[src/rtl/pipelined_shifter.sv]
// rtl/pipelined_shifter.sv - pipelined four-mode barrel shifter with valid/ready handshake
// One mux level per registered stage; the last stage register drives the outputs directly.

module pipelined_shifter #(
    parameter  int Nbits  = 8,
    localparam int LEVELS = $clog2(Nbits)
) (
    input  logic              CLK,
    input  logic              RST_N,
    input  logic              IN_VALID,
    output logic              IN_READY,
    input  logic [Nbits-1:0]  A,
    input  logic [LEVELS-1:0] SHAMT,
    input  logic [1:0]        MODE,
    output logic              OUT_VALID,
    input  logic              OUT_READY,
    output logic [Nbits-1:0]  OUT,
    output logic              CARRY,
    output logic              OVERFLOW
);

    localparam logic [1:0] MODE_LSR = 2'b00;
    localparam logic [1:0] MODE_ASR = 2'b01;
    localparam logic [1:0] MODE_LSL = 2'b10;
    localparam logic [1:0] MODE_ROR = 2'b11;

    // Single stall enable: the whole pipe freezes only when the output is held.
    logic en;
    assign en       = !OUT_VALID || OUT_READY;
    assign IN_READY = en;

    for (genvar k = 0; k < LEVELS; k++) begin : g_stage
        localparam int AMT = 1 << k;
        localparam int SW  = LEVELS - k;

        logic [Nbits-1:0] src_data;
        logic [SW-1:0]    src_shamt;
        logic [1:0]       src_mode;
        logic             src_msb;
        logic             src_carry;
        logic             src_valid;

        logic [Nbits-1:0] shift_data;
        logic             shift_carry;

        logic [Nbits-1:0] data_d, data_q;
        logic             msb_d, msb_q;
        logic             carry_d, carry_q;
        logic             valid_d, valid_q;

        if (k == 0) begin : g_src
            assign src_data  = A;
            assign src_shamt = SHAMT;
            assign src_mode  = MODE;
            assign src_msb   = A[Nbits-1];
            assign src_carry = 1'b0;
            assign src_valid = IN_VALID;
        end else begin : g_src
            assign src_data  = g_stage[k-1].data_q;
            assign src_shamt = g_stage[k-1].g_fwd.shamt_q;
            assign src_mode  = g_stage[k-1].g_fwd.mode_q;
            assign src_msb   = g_stage[k-1].msb_q;
            assign src_carry = g_stage[k-1].carry_q;
            assign src_valid = g_stage[k-1].valid_q;
        end

        // src_shamt[0] is always this level's bit; consumed bits are dropped as we go.
        always_comb begin
            shift_data  = src_data;
            shift_carry = src_carry;
            if (src_shamt[0]) begin
                case (src_mode)
                    MODE_LSR: begin
                        shift_data  = src_data >> AMT;
                        shift_carry = src_data[AMT-1];
                    end
                    MODE_ASR: begin
                        shift_data  = (src_data >> AMT) | ({Nbits{src_msb}} << (Nbits - AMT));
                        shift_carry = src_data[AMT-1];
                    end
                    MODE_LSL: begin
                        shift_data  = src_data << AMT;
                        shift_carry = src_data[Nbits-AMT];
                    end
                    MODE_ROR: begin
                        shift_data  = (src_data >> AMT) | (src_data << (Nbits - AMT));
                        shift_carry = src_data[AMT-1];
                    end
                endcase
            end
        end

        always_comb begin
            data_d  = en ? shift_data  : data_q;
            msb_d   = en ? src_msb     : msb_q;
            carry_d = en ? shift_carry : carry_q;
            valid_d = en ? src_valid   : valid_q;
        end

        always_ff @(posedge CLK or negedge RST_N) begin
            if (!RST_N) begin
                data_q  <= '0;
                msb_q   <= 1'b0;
                carry_q <= 1'b0;
                valid_q <= 1'b0;
            end else begin
                data_q  <= data_d;
                msb_q   <= msb_d;
                carry_q <= carry_d;
                valid_q <= valid_d;
            end
        end

        if (k < LEVELS - 1) begin : g_fwd
            logic [SW-2:0] shamt_d, shamt_q;
            logic [1:0]    mode_d, mode_q;

            always_comb begin
                shamt_d = en ? src_shamt[SW-1:1] : shamt_q;
                mode_d  = en ? src_mode          : mode_q;
            end

            always_ff @(posedge CLK or negedge RST_N) begin
                if (!RST_N) begin
                    shamt_q <= '0;
                    mode_q  <= '0;
                end else begin
                    shamt_q <= shamt_d;
                    mode_q  <= mode_d;
                end
            end
        end
    end

    assign OUT_VALID = g_stage[LEVELS-1].valid_q;
    assign OUT       = g_stage[LEVELS-1].data_q;
    assign CARRY     = g_stage[LEVELS-1].carry_q;
    assign OVERFLOW  = g_stage[LEVELS-1].msb_q ^ g_stage[LEVELS-1].data_q[Nbits-1];

endmodule
[config.mk]
export PLATFORM = asap7
export DESIGN_NAME = pipelined_shifter
export DESIGN_NICKNAME = d
export VERILOG_FILES = /design/src/rtl/pipelined_shifter.sv
export SDC_FILE = /design/constraint.sdc
export NUM_CORES = 1
export LEC_CHECK = 0
export BUFFER_PORTS_ARGS = -buffer_cell BUFx2_ASAP7_75t_R
export CAP_MARGIN = 0
export CORE_MARGIN = 0.5
export CORE_UTILIZATION = 53
export CORNER = BC
export DETAILED_ROUTE_END_ITERATION = 10
export GPL_TIMING_DRIVEN = 0
export PLACE_DENSITY = 0.86
export SLEW_MARGIN = 20
export SYNTH_ARGS = -nofsm -noshare
export SYNTH_HDL_FRONTEND = slang
export SYNTH_SLANG_ARGS = --single-unit
[constraint.sdc]
# times in ps, capacitances in fF
create_clock -name CLK -period 140 [get_ports CLK]
set_input_delay 28 -clock CLK [delete_from_list [all_inputs] [get_ports CLK]]
set_output_delay 28 -clock CLK [all_outputs]
set_load 2 [all_outputs]
=== Yosys cells after proc, flatten, opt, wreduce, memory -nomap -nowiden ===
Cells that the tools add are included.

* Bits of input ports: 17
* Flip-flop bits (word level): 40

* Eq/ne operators: 9
* Mux-type cells: 12
* Bitwise operators: 7
* Reduce and logical (&&, ||, !) cells: 8

{| class="wikitable"
|+ Operator list
! kind !! number
|-
| 8-bit case mux with 4 select lines || 3
|-
| 8-bit two-way mux || 3
|-
| 4-bit by 8-bit OR with 8-bit output || 2
|-
| 6-bit by 8-bit OR with 8-bit output || 2
|-
| 7-bit by 8-bit OR with 8-bit output || 2
|-
| 2-bit equality test (second input constant) || 6
|-
| 3-bit OR reduction || 3
|-
| 2-bit by 1-bit equality test with 1-bit output (second input constant) || 3
|-
| 2-bit zero test || 3
|-
| 1-bit case mux with 2 select lines || 3
|-
| 1-bit two-way mux || 3
|-
| 1-bit zero test || 1
|-
| 1-bit logical OR || 1
|-
| 1-bit XOR || 1
|}

=== Depth between registers and ports, before layout ===
Gate-level depths: netlist of the first run.

* Word-level depth: 4
* Gate-level depth with buffers: 5
* Mapped depth without buffers: 5

=== Least setup slack after synthesis of the first run ===
No wires, ideal clock.

* Kind: reg2out
* Start point: register g_stage[2].valid_q (netlist: OUT_VALID)
* End point: output port IN_READY
* Slack: -16.7 ps
* Arrival: 128.7 ps
* Path buffers: 2
* Stages on the path, launching flop included: 5
* Data required time: 112.0 ps
* Cell sequence: DFFASRHQNx1 -> NOR2x2 -> INVx3 -> BUFx3 -> BUFx6f

* Word-level cells in the longest chain between the ends: 2

{| class="wikitable"
|+ RTL lines
! what !! line !! source
|-
| start, declared || 49 || <nowiki>logic valid_d, valid_q;</nowiki>
|-
| start signal, assigned || 110 || <nowiki>valid_q <= valid_d;</nowiki>
|-
| 1-bit zero test || 29 || <nowiki>assign en = !OUT_VALID || OUT_READY;</nowiki>
|-
| 1-bit logical OR || 29 ||
|-
| end, declared || 11 || <nowiki>output logic IN_READY,</nowiki>
|}

Every way passes these cells.

=== Final worst setup path of the first run ===
Ends and elaborated chain as after synthesis.

==> flow_summary.toml, run 1 <==
[run_status]
status = "finished, violations left"
violations = "negative setup slack"

[setup_path]
cp_common_cell = "BUFx6f"
required_ps = 112
crit_slowest_cell = "DFFASRHQNx1"
cp-end-kind = "output port"
crit_arrival_ps = 156
setup.worst_path.start_class = "register"
cpPeakStageDelay_ps = 54
criticalPathCategory = "reg -> out"
crit_path_max_fanout = 2
crit_chain = "NOR2x2, INVx4, BUFx6f, BUFx12f, BUFx6f"

[placed_design]
dp_cells = 337
gp_congestion = 0.5481
place_ws_ps = -36.72
hpwl_um = 433
io_buffer_count = 28
dpl_cell_area_um2 = 37.21

[sta]
maxSlewViolCount = 0
fmax_mhz = 5444
rsz0062_at_grt = "true"
min_period_ps = 183.7
tightest_slew_ps = 135.8
fin_ws_ps = -43.70
relSlewSlack = 0.5757
finalCritPeriodShare = 1.312
setup_viol = 44
hold_viol = 0
fin_worst_skew_ps = 4.547

[power_and_ir_drop]
p_total_mw = 2.087
p_per_area_nw_per_um2 = 47380
p_leak_nw = 22.62
ir_drop_v = 0.009147

[floorplanning]
pin_count = 29
dieArea_um2 = 75.92
core_area_um2 = 57.97
die_w_um = 8.713
die_y_um = 8.713
start_util = 0.5440
rows = 28

[route]
viasPerCell = 6.505
wl_m2_um = 217
via_count = 2485
routed-wl-m3_um = 383
drt_iter0_markers = 77
drc = 0
routed_wl_um = 681
post_drt_wl_per_cell_um = 1.783
route.m4.wl_um = 63
antenna_left = 0
first_pass_iters = 4

[cells_and_area]
syn2layout_area_growth_pct = 39.67
nFillCells = 281
layout-drive-gt1-share = 0.4110
utilization = 0.7598
num_antenna_cells = 0
final_cell_count_no_fill = 382
postLayoutCellArea_um2 = 44.05
nets = 342

[synthesis]
synth_top_area_frac = 0.4808
synthDistinctLibCells = 27
synth.largest_area_cell = "DFFASRHQNx1"
yosysSeqAreaShare = 0.4808
postSynthAreaPerCell_um2 = 0.1474
synthTopCellsByArea = "DFFASRHQNx1, AO21x1, OA211x2"
yosys_register_bits = 40
syn-cell-area_um2 = 31.54
synth_cells = 214
ys_warn_count = 1

[global_route]
grt_usage = 0.1144
grt.overflow.total = 0
grt_pass1_vias = 2351
grt_max_degree = 41
grt_pass1_wl_um = 1088

[clocking]
clkTransAtPathRegs_ps = 29
clk_latency_ps = 40
clock_path_buffers = 2
cts_made_buffers = 5
cts_sinks = 40
cts_max_level = 2
cts_root_buf = "BUFx2"
tritoncts = "done"

[job]
maxCapViolations = 0

[hold_path]
hold_path.class = "in -> async"
worst max-delay path: cells and delay by family, from the launching register on:
family | cells | cell delay [ps]
buf+inv | 4 | 43
flops | 1 | 54
simple gates | 1 | 17
layout by cell type (no fill, tap or decap), types with 7 or more instances in the layout:
cell type and n:
BUFx12f 11, AOI21x1 7, INVx1 18, OA21x2 12
AO21x1 38, BUFx6f 8, OA211x2 11, DFFASRHQNx1 40
BUFx3 32, NOR2x1 9, AND3x1 8, BUFx2 29
OR3x1 12, TIEHIx1 40
power breakdown:
group	internal (mW)	total, mW	switching [mW]
clock network	0.110	0.253	0.143
logic	0.624	1.08	0.459
registers	0.608	0.751	0.143
cells in the mapped netlist:
master	number
DFFASRHQNx1	40
AO21x1	38
INVx1	22
OA21x2	12
OR3x1	12
OA211x2	11
NOR2x1	10
AND2x2	8
AND3x1	8
AOI21x1	7
BUFx2	7
NAND2x1	7
AOI22x1	6
OAI22x1	6
OA222x2	4
AO221x1	3
BUFx3	2
OAI21x1	2
AND2x4	1
AO22x1	1
AO32x1	1
BUFx6f	1
INVx2	1
INVx3	1
NOR2x2	1
TIEHIx1	1
XOR2x2	1
final timing paths:
kind	from	endpoint	slack, ps	cells past startpoint
min in group CLK	A[7]	g_stage[0].msb_q	4	3
max reg2reg	OUT_VALID	g_stage[0].data_q[3]	-36	7
min	RST_N	OUT[2]	4	1
max	OUT_VALID	IN_READY	-44	5
min reg2reg	g_stage[1].valid_q	OUT_VALID	36	1
max in group asynchronous	RST_N	g_stage[0].g_fwd.mode_q[0]	102	1
sequential cells by signal (all words and copies together), names as in the netlist:
name and cells:
CARRY 1, g_stage.g_fwd.mode_q 4, OUT_VALID 1, OUT 8
g_stage.msb_q 3, g_stage.carry_q 2, g_stage.g_fwd.shamt_q 3, g_stage.data_q 16
g_stage.valid_q 2
cell families after synthesis:
| kind of cell | share of synthesized area |
|---|---|
| compound gates | 0.3176 |
| buf+inv | 0.06103 |
| xor+xnor | 0.005086 |
| simple gates | 0.1341 |
| other cells | 0.001387 |
| flops | 0.4808 |
stage by stage:
stage,hold WS [ps],TNS (ps)
after CTS,1.748,-1067
final,3.568,-1009
after detailed placement,38.61,-731.7
after global placement,38.35,-719.2
after global routing,2.570,-1130
after floorplan,11.10,-175.6
timing repair:
| action | CTS | global route |
|---|---|---|
| setup buffers | 28 | 3 |
| gates cloned | 5 | 0 |
| setup endpoints to repair | 52 | 52 |
| resized for setup | 58 | 15 |
| pin swaps | 19 | 5 |
| hold buffers | 3 | 1 |
| endpoints found under the hold margin | 3 | 1 |
cell type report:
type / instances / area [um2] / share of cell area
Multi-Input combinational cell: 139 / 14.94 / 0.3393
Clock inverter: 1 / 0.07290 / 0.001655
Inverter: 24 / 1.166 / 0.02648
Buffer: 10 / 1.939 / 0.04403
Timing Repair Buffer: 65 / 6.707 / 0.1523
Clock buffer: 7 / 0.6707 / 0.01523
Tie cell: 40 / 1.750 / 0.03972
Tap cell: 56 / 1.633 / 0.03707
Sequential cell: 40 / 15.16 / 0.3443
routing by layer:
layer  vias up  global-route usage  share of wire
M7           -                   0              0
M6           0                   0              0
M5           0             0.03537          0.025
M4          20             0.02582          0.093
M3         163              0.2679           0.56
M2        1359              0.2218           0.32
M1         943                   -              -
Note: power is estimated with default switching activity, not from simulation.
==> inputs of run 2 (changes only) <==
--- a/config.mk
+++ b/config.mk
@@ -5,14 +5,14 @@
 export SDC_FILE = /design/constraint.sdc
 export NUM_CORES = 1
 export LEC_CHECK = 0
+export ABC_AREA = 1
 export BUFFER_PORTS_ARGS = -buffer_cell BUFx2_ASAP7_75t_R
 export CAP_MARGIN = 0
-export CORE_MARGIN = 0.5
 export CORE_UTILIZATION = 53
 export CORNER = BC
 export DETAILED_ROUTE_END_ITERATION = 10
 export GPL_TIMING_DRIVEN = 0
-export PLACE_DENSITY = 0.86
+export PLACE_DENSITY = 0.85
 export SLEW_MARGIN = 20
 export SYNTH_ARGS = -nofsm -noshare
 export SYNTH_HDL_FRONTEND = slang
==> run 2 against run 1 <==
Net effect: the flow still finishes with violations (negative setup slack); die area grew 39%; total power shrank 4.7%; synthesized area grew 15%; critical path type unchanged; critical endpoint unchanged; highest routed layer unchanged.
==> flow_summary.toml, run 2 <==
[global_route]
grt_pass1_vias = 2309
grt_usage = 0.07248
grt.overflow.total = 0
grt_max_degree = 41
grt_pass1_wl_um = 1008

[cells_and_area]
utilization = 0.6654
nFillCells = 339
layout-drive-gt1-share = 0.2705
mostFrequentLayoutCells = "NAND2x1, DFFASRHQNx1, TIEHIx1"
final_common_cell = "NAND2x1"
largest_reg_flops = 16
final_cell_count_no_fill = 426
postLayoutCellArea_um2 = 44.24
registers.top_by_ff_count = "g_stage.data_q"
num_antenna_cells = 0
syn2layout_area_growth_pct = 21.60
nets = 382

[setup_path]
crit_path_max_fanout = 2
cpPeakStageDelay_ps = 52
crit_slowest_cell = "DFFASRHQNx1"
r2r-start = "OUT_VALID"
r2r_end = "g_stage[1].carry_q"
criticalPathCategory = "reg -> out"
critPathLaunch = "OUT_VALID"
required_ps = 112
crit_chain = "NOR2x2, INVx3, BUFx6f, BUFx6f"
cp-end-kind = "output port"
crit_arrival_ps = 136
cp_common_cell = "BUFx6f"
setup.worst_path.start_class = "register"
crit_buf_inv = 3
cp_top_family = "flip-flops"
r2r_slack_ps = -21
reg2reg_depth = 5

[sta]
fin_worst_skew_ps = 3.405
min_period_ps = 163.9
hold_viol = 0
setup_viol = 39
tightest_slew_ps = 139.7
fin_ws_ps = -23.91
finalCritPeriodShare = 1.171
fin_tns_setup_ps = -454.5
fmax_mhz = 6101
relSlewSlack = 0.5636
maxSlewViolCount = 0
holdWs_ps = 2.393
rsz0062_at_grt = "true"

[clocking]
cts_sinks = 40
cts_made_buffers = 5
clkTransAtPathRegs_ps = 27
tritoncts = "done"
cts_max_level = 2
clock_path_buffers = 2
clk_latency_ps = 39
cts_root_buf = "BUFx2"

[synthesis]
yosysSeqAreaShare = 0.4168
ys_warn_count = 1
yosys_register_bits = 40
synth_adder_area_share = 0
synth_compound_area_frac = 0.2481
async_reset_ff_frac = 1.000
synth_ff_type = "DFFASRHQNx1"
netlist_top_cells_count = "NAND2x1, DFFASRHQNx1, INVx1"
postSynthAreaPerCell_um2 = 0.1323
synth_comb_area_leader = "compound AO/OA/AOI/OAI gates"
synthTopCellsByArea = "DFFASRHQNx1, NAND2x1, AO21x1"
syn-cell-area_um2 = 36.38
synth.largest_area_cell = "DFFASRHQNx1"
synthDistinctLibCells = 27
synth_xor_area_frac = 0.004409
yosysMostFrequentCell = "NAND2x1"
synth_top_area_frac = 0.4168
synth_cells = 275
synthSimpleGateAreaFrac = 0.2297

[floorplanning]
start_util = 0.5471
die_y_um = 10.28
pin_count = 29
core_area_um2 = 66.48
rows = 30
die_w_um = 10.28
dieArea_um2 = 105.8

[power_and_ir_drop]
p_per_area_nw_per_um2 = 44980
ir_drop_v = 0.01004
p_leak_nw = 20.97
p_total_mw = 1.990

[route]
drc = 0
routed_wl_um = 603
via_count = 2459
drt_iter0_markers = 25
viasPerCell = 5.772
first_pass_iters = 2
post_drt_wl_per_cell_um = 1.415
antenna_left = 0

[placed_design]
io_buffer_count = 27
dp_cells = 401
hpwl_um = 461.2
place_ws_ps = -5.291
gp_congestion = 0.5401
dpl_cell_area_um2 = 41.80

[job]
maxCapViolations = 0

[run_status]
violations = "negative setup slack"
status = "finished, violations left"

[hold_path]
hold_path.class = "in -> async"
## run 2: changes by cell type after synthesis, moves of 9 or more
cell	before	now
OAI21x1	2	18
NOR2x1	10	23
AOI21x1	7	20
OA211x2	11	0
NAND2x1	7	42
AO21x1	38	29
OR3x1	12	2
INVx1	22	39
## run 2: worst max path at each step
stage	end	slack [ps]	cells past startpoint
finish	IN_READY	-24	4
CTS	IN_READY	-24	4
global route	IN_READY	-29	4
global placement	IN_READY	-5	4
detailed placement	IN_READY	-5	4
floorplan	g_stage[1].data_q[6]	4	6
## run 2: layer usage
metal | GRT usage | routed length, um
M6 | 0 | 0
M7 | 0 | 0
M2 | 0.1531 | 215
M3 | 0.1574 | 325
M4 | 0.01834 | 45
M5 | 0.02220 | 16
## run 2: what timing repair did
item	in CTS	in global routing
hold endpoints to repair	4	0
gates resized for setup	10	6
setup buffers	9	6
pin swaps	2	1
hold buffers	4	0
setup endpoints to repair	32	49
## run 2: logic make-up (layout without fill, tap and decap cells)
logic type | count (synthesis) | in the layout
XOR/XNOR | 1 | 1
flip-flops | 40 | 40
AND/OR/NAND/NOR | 91 | 91
other | 1 | 40
buffers and inverters | 57 | 109
AO/OA/AOI/OAI | 85 | 85
## run 2: power by group
group          total, mW  switching (mW)  internal, mW
Clock              0.251           0.141         0.110
Combinational       1.02           0.529         0.492
Sequential         0.717           0.104         0.614
Total               1.99           0.775          1.22
## run 2: worst reg2reg max path, delay by kind of cell (launching register included)
family / cells / stage delay [ps]
flip-flops: 1 / 52
buffers and inverters: 2 / 50
AO/OA/AOI/OAI: 2 / 33
AND/OR/NAND/NOR: 1 / 14
## run 2: layout make-up
type | count | area [um2] | area share
Clock buffer | 7 | 0.6707 | 0.01516
Timing Repair Buffer | 46 | 3.776 | 0.08537
Tie cell | 40 | 1.750 | 0.03955
Inverter | 44 | 2.056 | 0.04647
Clock inverter | 1 | 0.07290 | 0.001648
Tap cell | 60 | 1.750 | 0.03955
Multi-Input combinational cell | 177 | 17.54 | 0.3965
Sequential cell | 40 | 15.16 | 0.3428
Buffer | 11 | 1.458 | 0.03296
==> inputs of run 3 (changes only) <==
--- a/config.mk
+++ b/config.mk
@@ -13,6 +13,7 @@
 export DETAILED_ROUTE_END_ITERATION = 10
 export GPL_TIMING_DRIVEN = 0
 export PLACE_DENSITY = 0.85
+export SETUP_SLACK_MARGIN = 20.0
 export SLEW_MARGIN = 20
 export SYNTH_ARGS = -nofsm -noshare
 export SYNTH_HDL_FRONTEND = slang
==> run 3 against run 2 <==
Net effect: the flow still finishes with violations (negative setup slack); sequential power increased by 0.6%; worst setup slack got worse by 0.94 ps; total power increased by 5.2%; combinational power increased by 12%; clock skew increased by 0.34 ps; final cell count increased by 2.6%; critical path type unchanged; count of clock-buffer cells in the layout increased by 1; hold slack improved by 2.0 ps; first-iteration DRC count increased by 68%.
==> flow_summary.toml, run 3 (same netlist as run 2, synthesis figures left out) <==
[floorplanning]
die_y_um = 10.28
dieArea_um2 = 105.8
start_util = 0.5471
core_area_um2 = 66.48
rows = 30
pin_count = 29
die_w_um = 10.28

[clocking]
tritoncts = "done"
clkTransAtPathRegs_ps = 26
cts_made_buffers = 5
cts_root_buf = "BUFx2"
clk_latency_ps = 39
clock_path_buffers = 2
cts_sinks = 40
cts_max_level = 2

[sta]
fmax_mhz = 6066
fin_worst_skew_ps = 3.742
tightest_slew_ps = 130.9
min_period_ps = 164.9
rsz0062_at_grt = "true"
holdWs_ps = 4.421
setup_viol = 41
maxSlewViolCount = 0
hold_viol = 0
finalCritPeriodShare = 1.178
relSlewSlack = 0.5909
fin_ws_ps = -24.85

[setup_path]
crit_buf_inv = 3
crit_arrival_ps = 137
crit_path_max_fanout = 2
cp-end-kind = "output port"
cp_top_family = "flip-flops"
cpPeakStageDelay_ps = 51
crit_chain = "NOR2x2, INVx3, BUFx6f, BUFx6f"
cp_common_cell = "BUFx6f"
criticalPathCategory = "reg -> out"
setup.worst_path.start_class = "register"
crit_slowest_cell = "DFFASRHQNx1"
required_ps = 112

[route]
routed_wl_um = 648
viasPerCell = 5.805
routed-wl-m3_um = 350
first_pass_iters = 3
drc = 0
post_drt_wl_per_cell_um = 1.483
antenna_left = 0
wl_m2_um = 229
via_count = 2537
drt_iter0_markers = 42
route.m4.wl_um = 54

[cells_and_area]
mostFrequentLayoutCells = "DFFASRHQNx1, TIEHIx1, NAND2x1"
syn2layout_area_growth_pct = 28.10
nets = 393
registers.top_by_ff_count = "g_stage.data_q"
largest_reg_flops = 16
final_cell_count_no_fill = 437
num_antenna_cells = 0
layout-drive-gt1-share = 0.3050
nFillCells = 316

[power_and_ir_drop]
swShare = 0.3832
power.switching_mw = 0.8023
p_leak_nw = 23.33
power.share.clock = 0.111
seq_power_share = 0.344
pwr-share-comb = 0.545
ir_drop_v = 0.008985
p_per_area_nw_per_um2 = 44940
p_int_mw = 1.292

[global_route]
grt_pass1_wl_um = 1089
grt.overflow.total = 0
grt_pass1_vias = 2426
grt_usage = 0.07725
grt_max_degree = 41

[placed_design]
hpwl_um = 458.5
gp_congestion = 0.5518
io_buffer_count = 27
dp_cells = 401

[run_status]
status = "finished, violations left"
violations = "negative setup slack"

[hold_path]
hold_path.class = "in -> reg"

[job]
maxCapViolations = 0
==> run 3: cell count changes in the layout (fill, tap and decap cells not counted), sizes merged <==
cell  before  now
INV       45   44
BUF       64   76
==> run 3: cell type report <==
cell class / instances / area [um2] / area share
buffer: 13 / 2.158 / 0.04631
sequential: 40 / 15.16 / 0.3254
clock buffer: 8 / 0.6853 / 0.01471
inverter: 44 / 2.056 / 0.04412
multi-input combinational: 177 / 17.89 / 0.3839
timing repair buffer: 55 / 5.147 / 0.1105
tap: 60 / 1.750 / 0.03755
tie: 40 / 1.750 / 0.03755
==> run 3: worst reg2reg max path: cells and delay by family (launching register included) <==
kind,cells,stage delay (ps)
AO/OA/AOI/OAI,2,22
buffers and inverters,3,51
flip-flops,1,51
AND/OR/NAND/NOR,2,23
==> run 3: final timing paths <==
check                                   start                         end  slack, ps  cells after the start
setup / recovery                    OUT_VALID                    IN_READY        -25                      4
hold / removal                           A[0]          g_stage[0].carry_q          4                      3
setup reg to reg                    OUT_VALID        g_stage[1].data_q[7]        -20                      7
hold reg to reg            g_stage[1].valid_q                   OUT_VALID         39                      1
max in group asynchronous               RST_N  g_stage[0].g_fwd.mode_q[1]        103                      1
min in group asynchronous               RST_N                      OUT[4]          9                      1
==> run 3: what timing repair did <==
item	4_1_cts	5_1_grt
hold buffers	4	0
endpoints found under the hold margin	4	0
setup buffers	14	6
gates resized for setup	29	7
gates cloned	3	1
setup endpoints to repair	51	52
pin swaps	2	1
==> run 3: power groups by stage <==
stage | Combinational (mW) | Sequential [mW] | Clock (mW)
floorplan | 0.751 | 0.724 | 0
global placement | 0.887 | 0.737 | 0
detailed placement | 0.896 | 0.739 | 0
CTS | 1.08 | 0.719 | 0.235
global route | 1.19 | 0.731 | 0.246
finish | 1.14 | 0.721 | 0.232
==> run 3: metal layers <==
layer	global-route usage	vias to the layer above	share of wire
M7	0	-	0
M6	0	0	0
M5	0.02025	0	0.022
M4	0.02657	13	0.083
M3	0.1698	113	0.54
M2	0.1573	1382	0.35
M1	-	1029	-
==> run 3: through the flow <==
step / cell area, um2 / total power [mW] / utilization / setup WS [ps] / TNS (ps)
after floorplan: 38.39 / 1.475 / - / 5.260 / 0
after global routing: 46.60 / 2.165 / 0.7009 / -29.47 / -663.3
final: 46.60 / 2.094 / 0.7009 / -24.85 / -510.3
after detailed placement: 42.11 / 1.635 / 0.6333 / -1.097 / -2.148
after CTS: 45.64 / 2.030 / 0.6864 / -23.88 / -436.5
after global placement: 42.11 / 1.624 / 0.6333 / -0.5064 / -0.6198
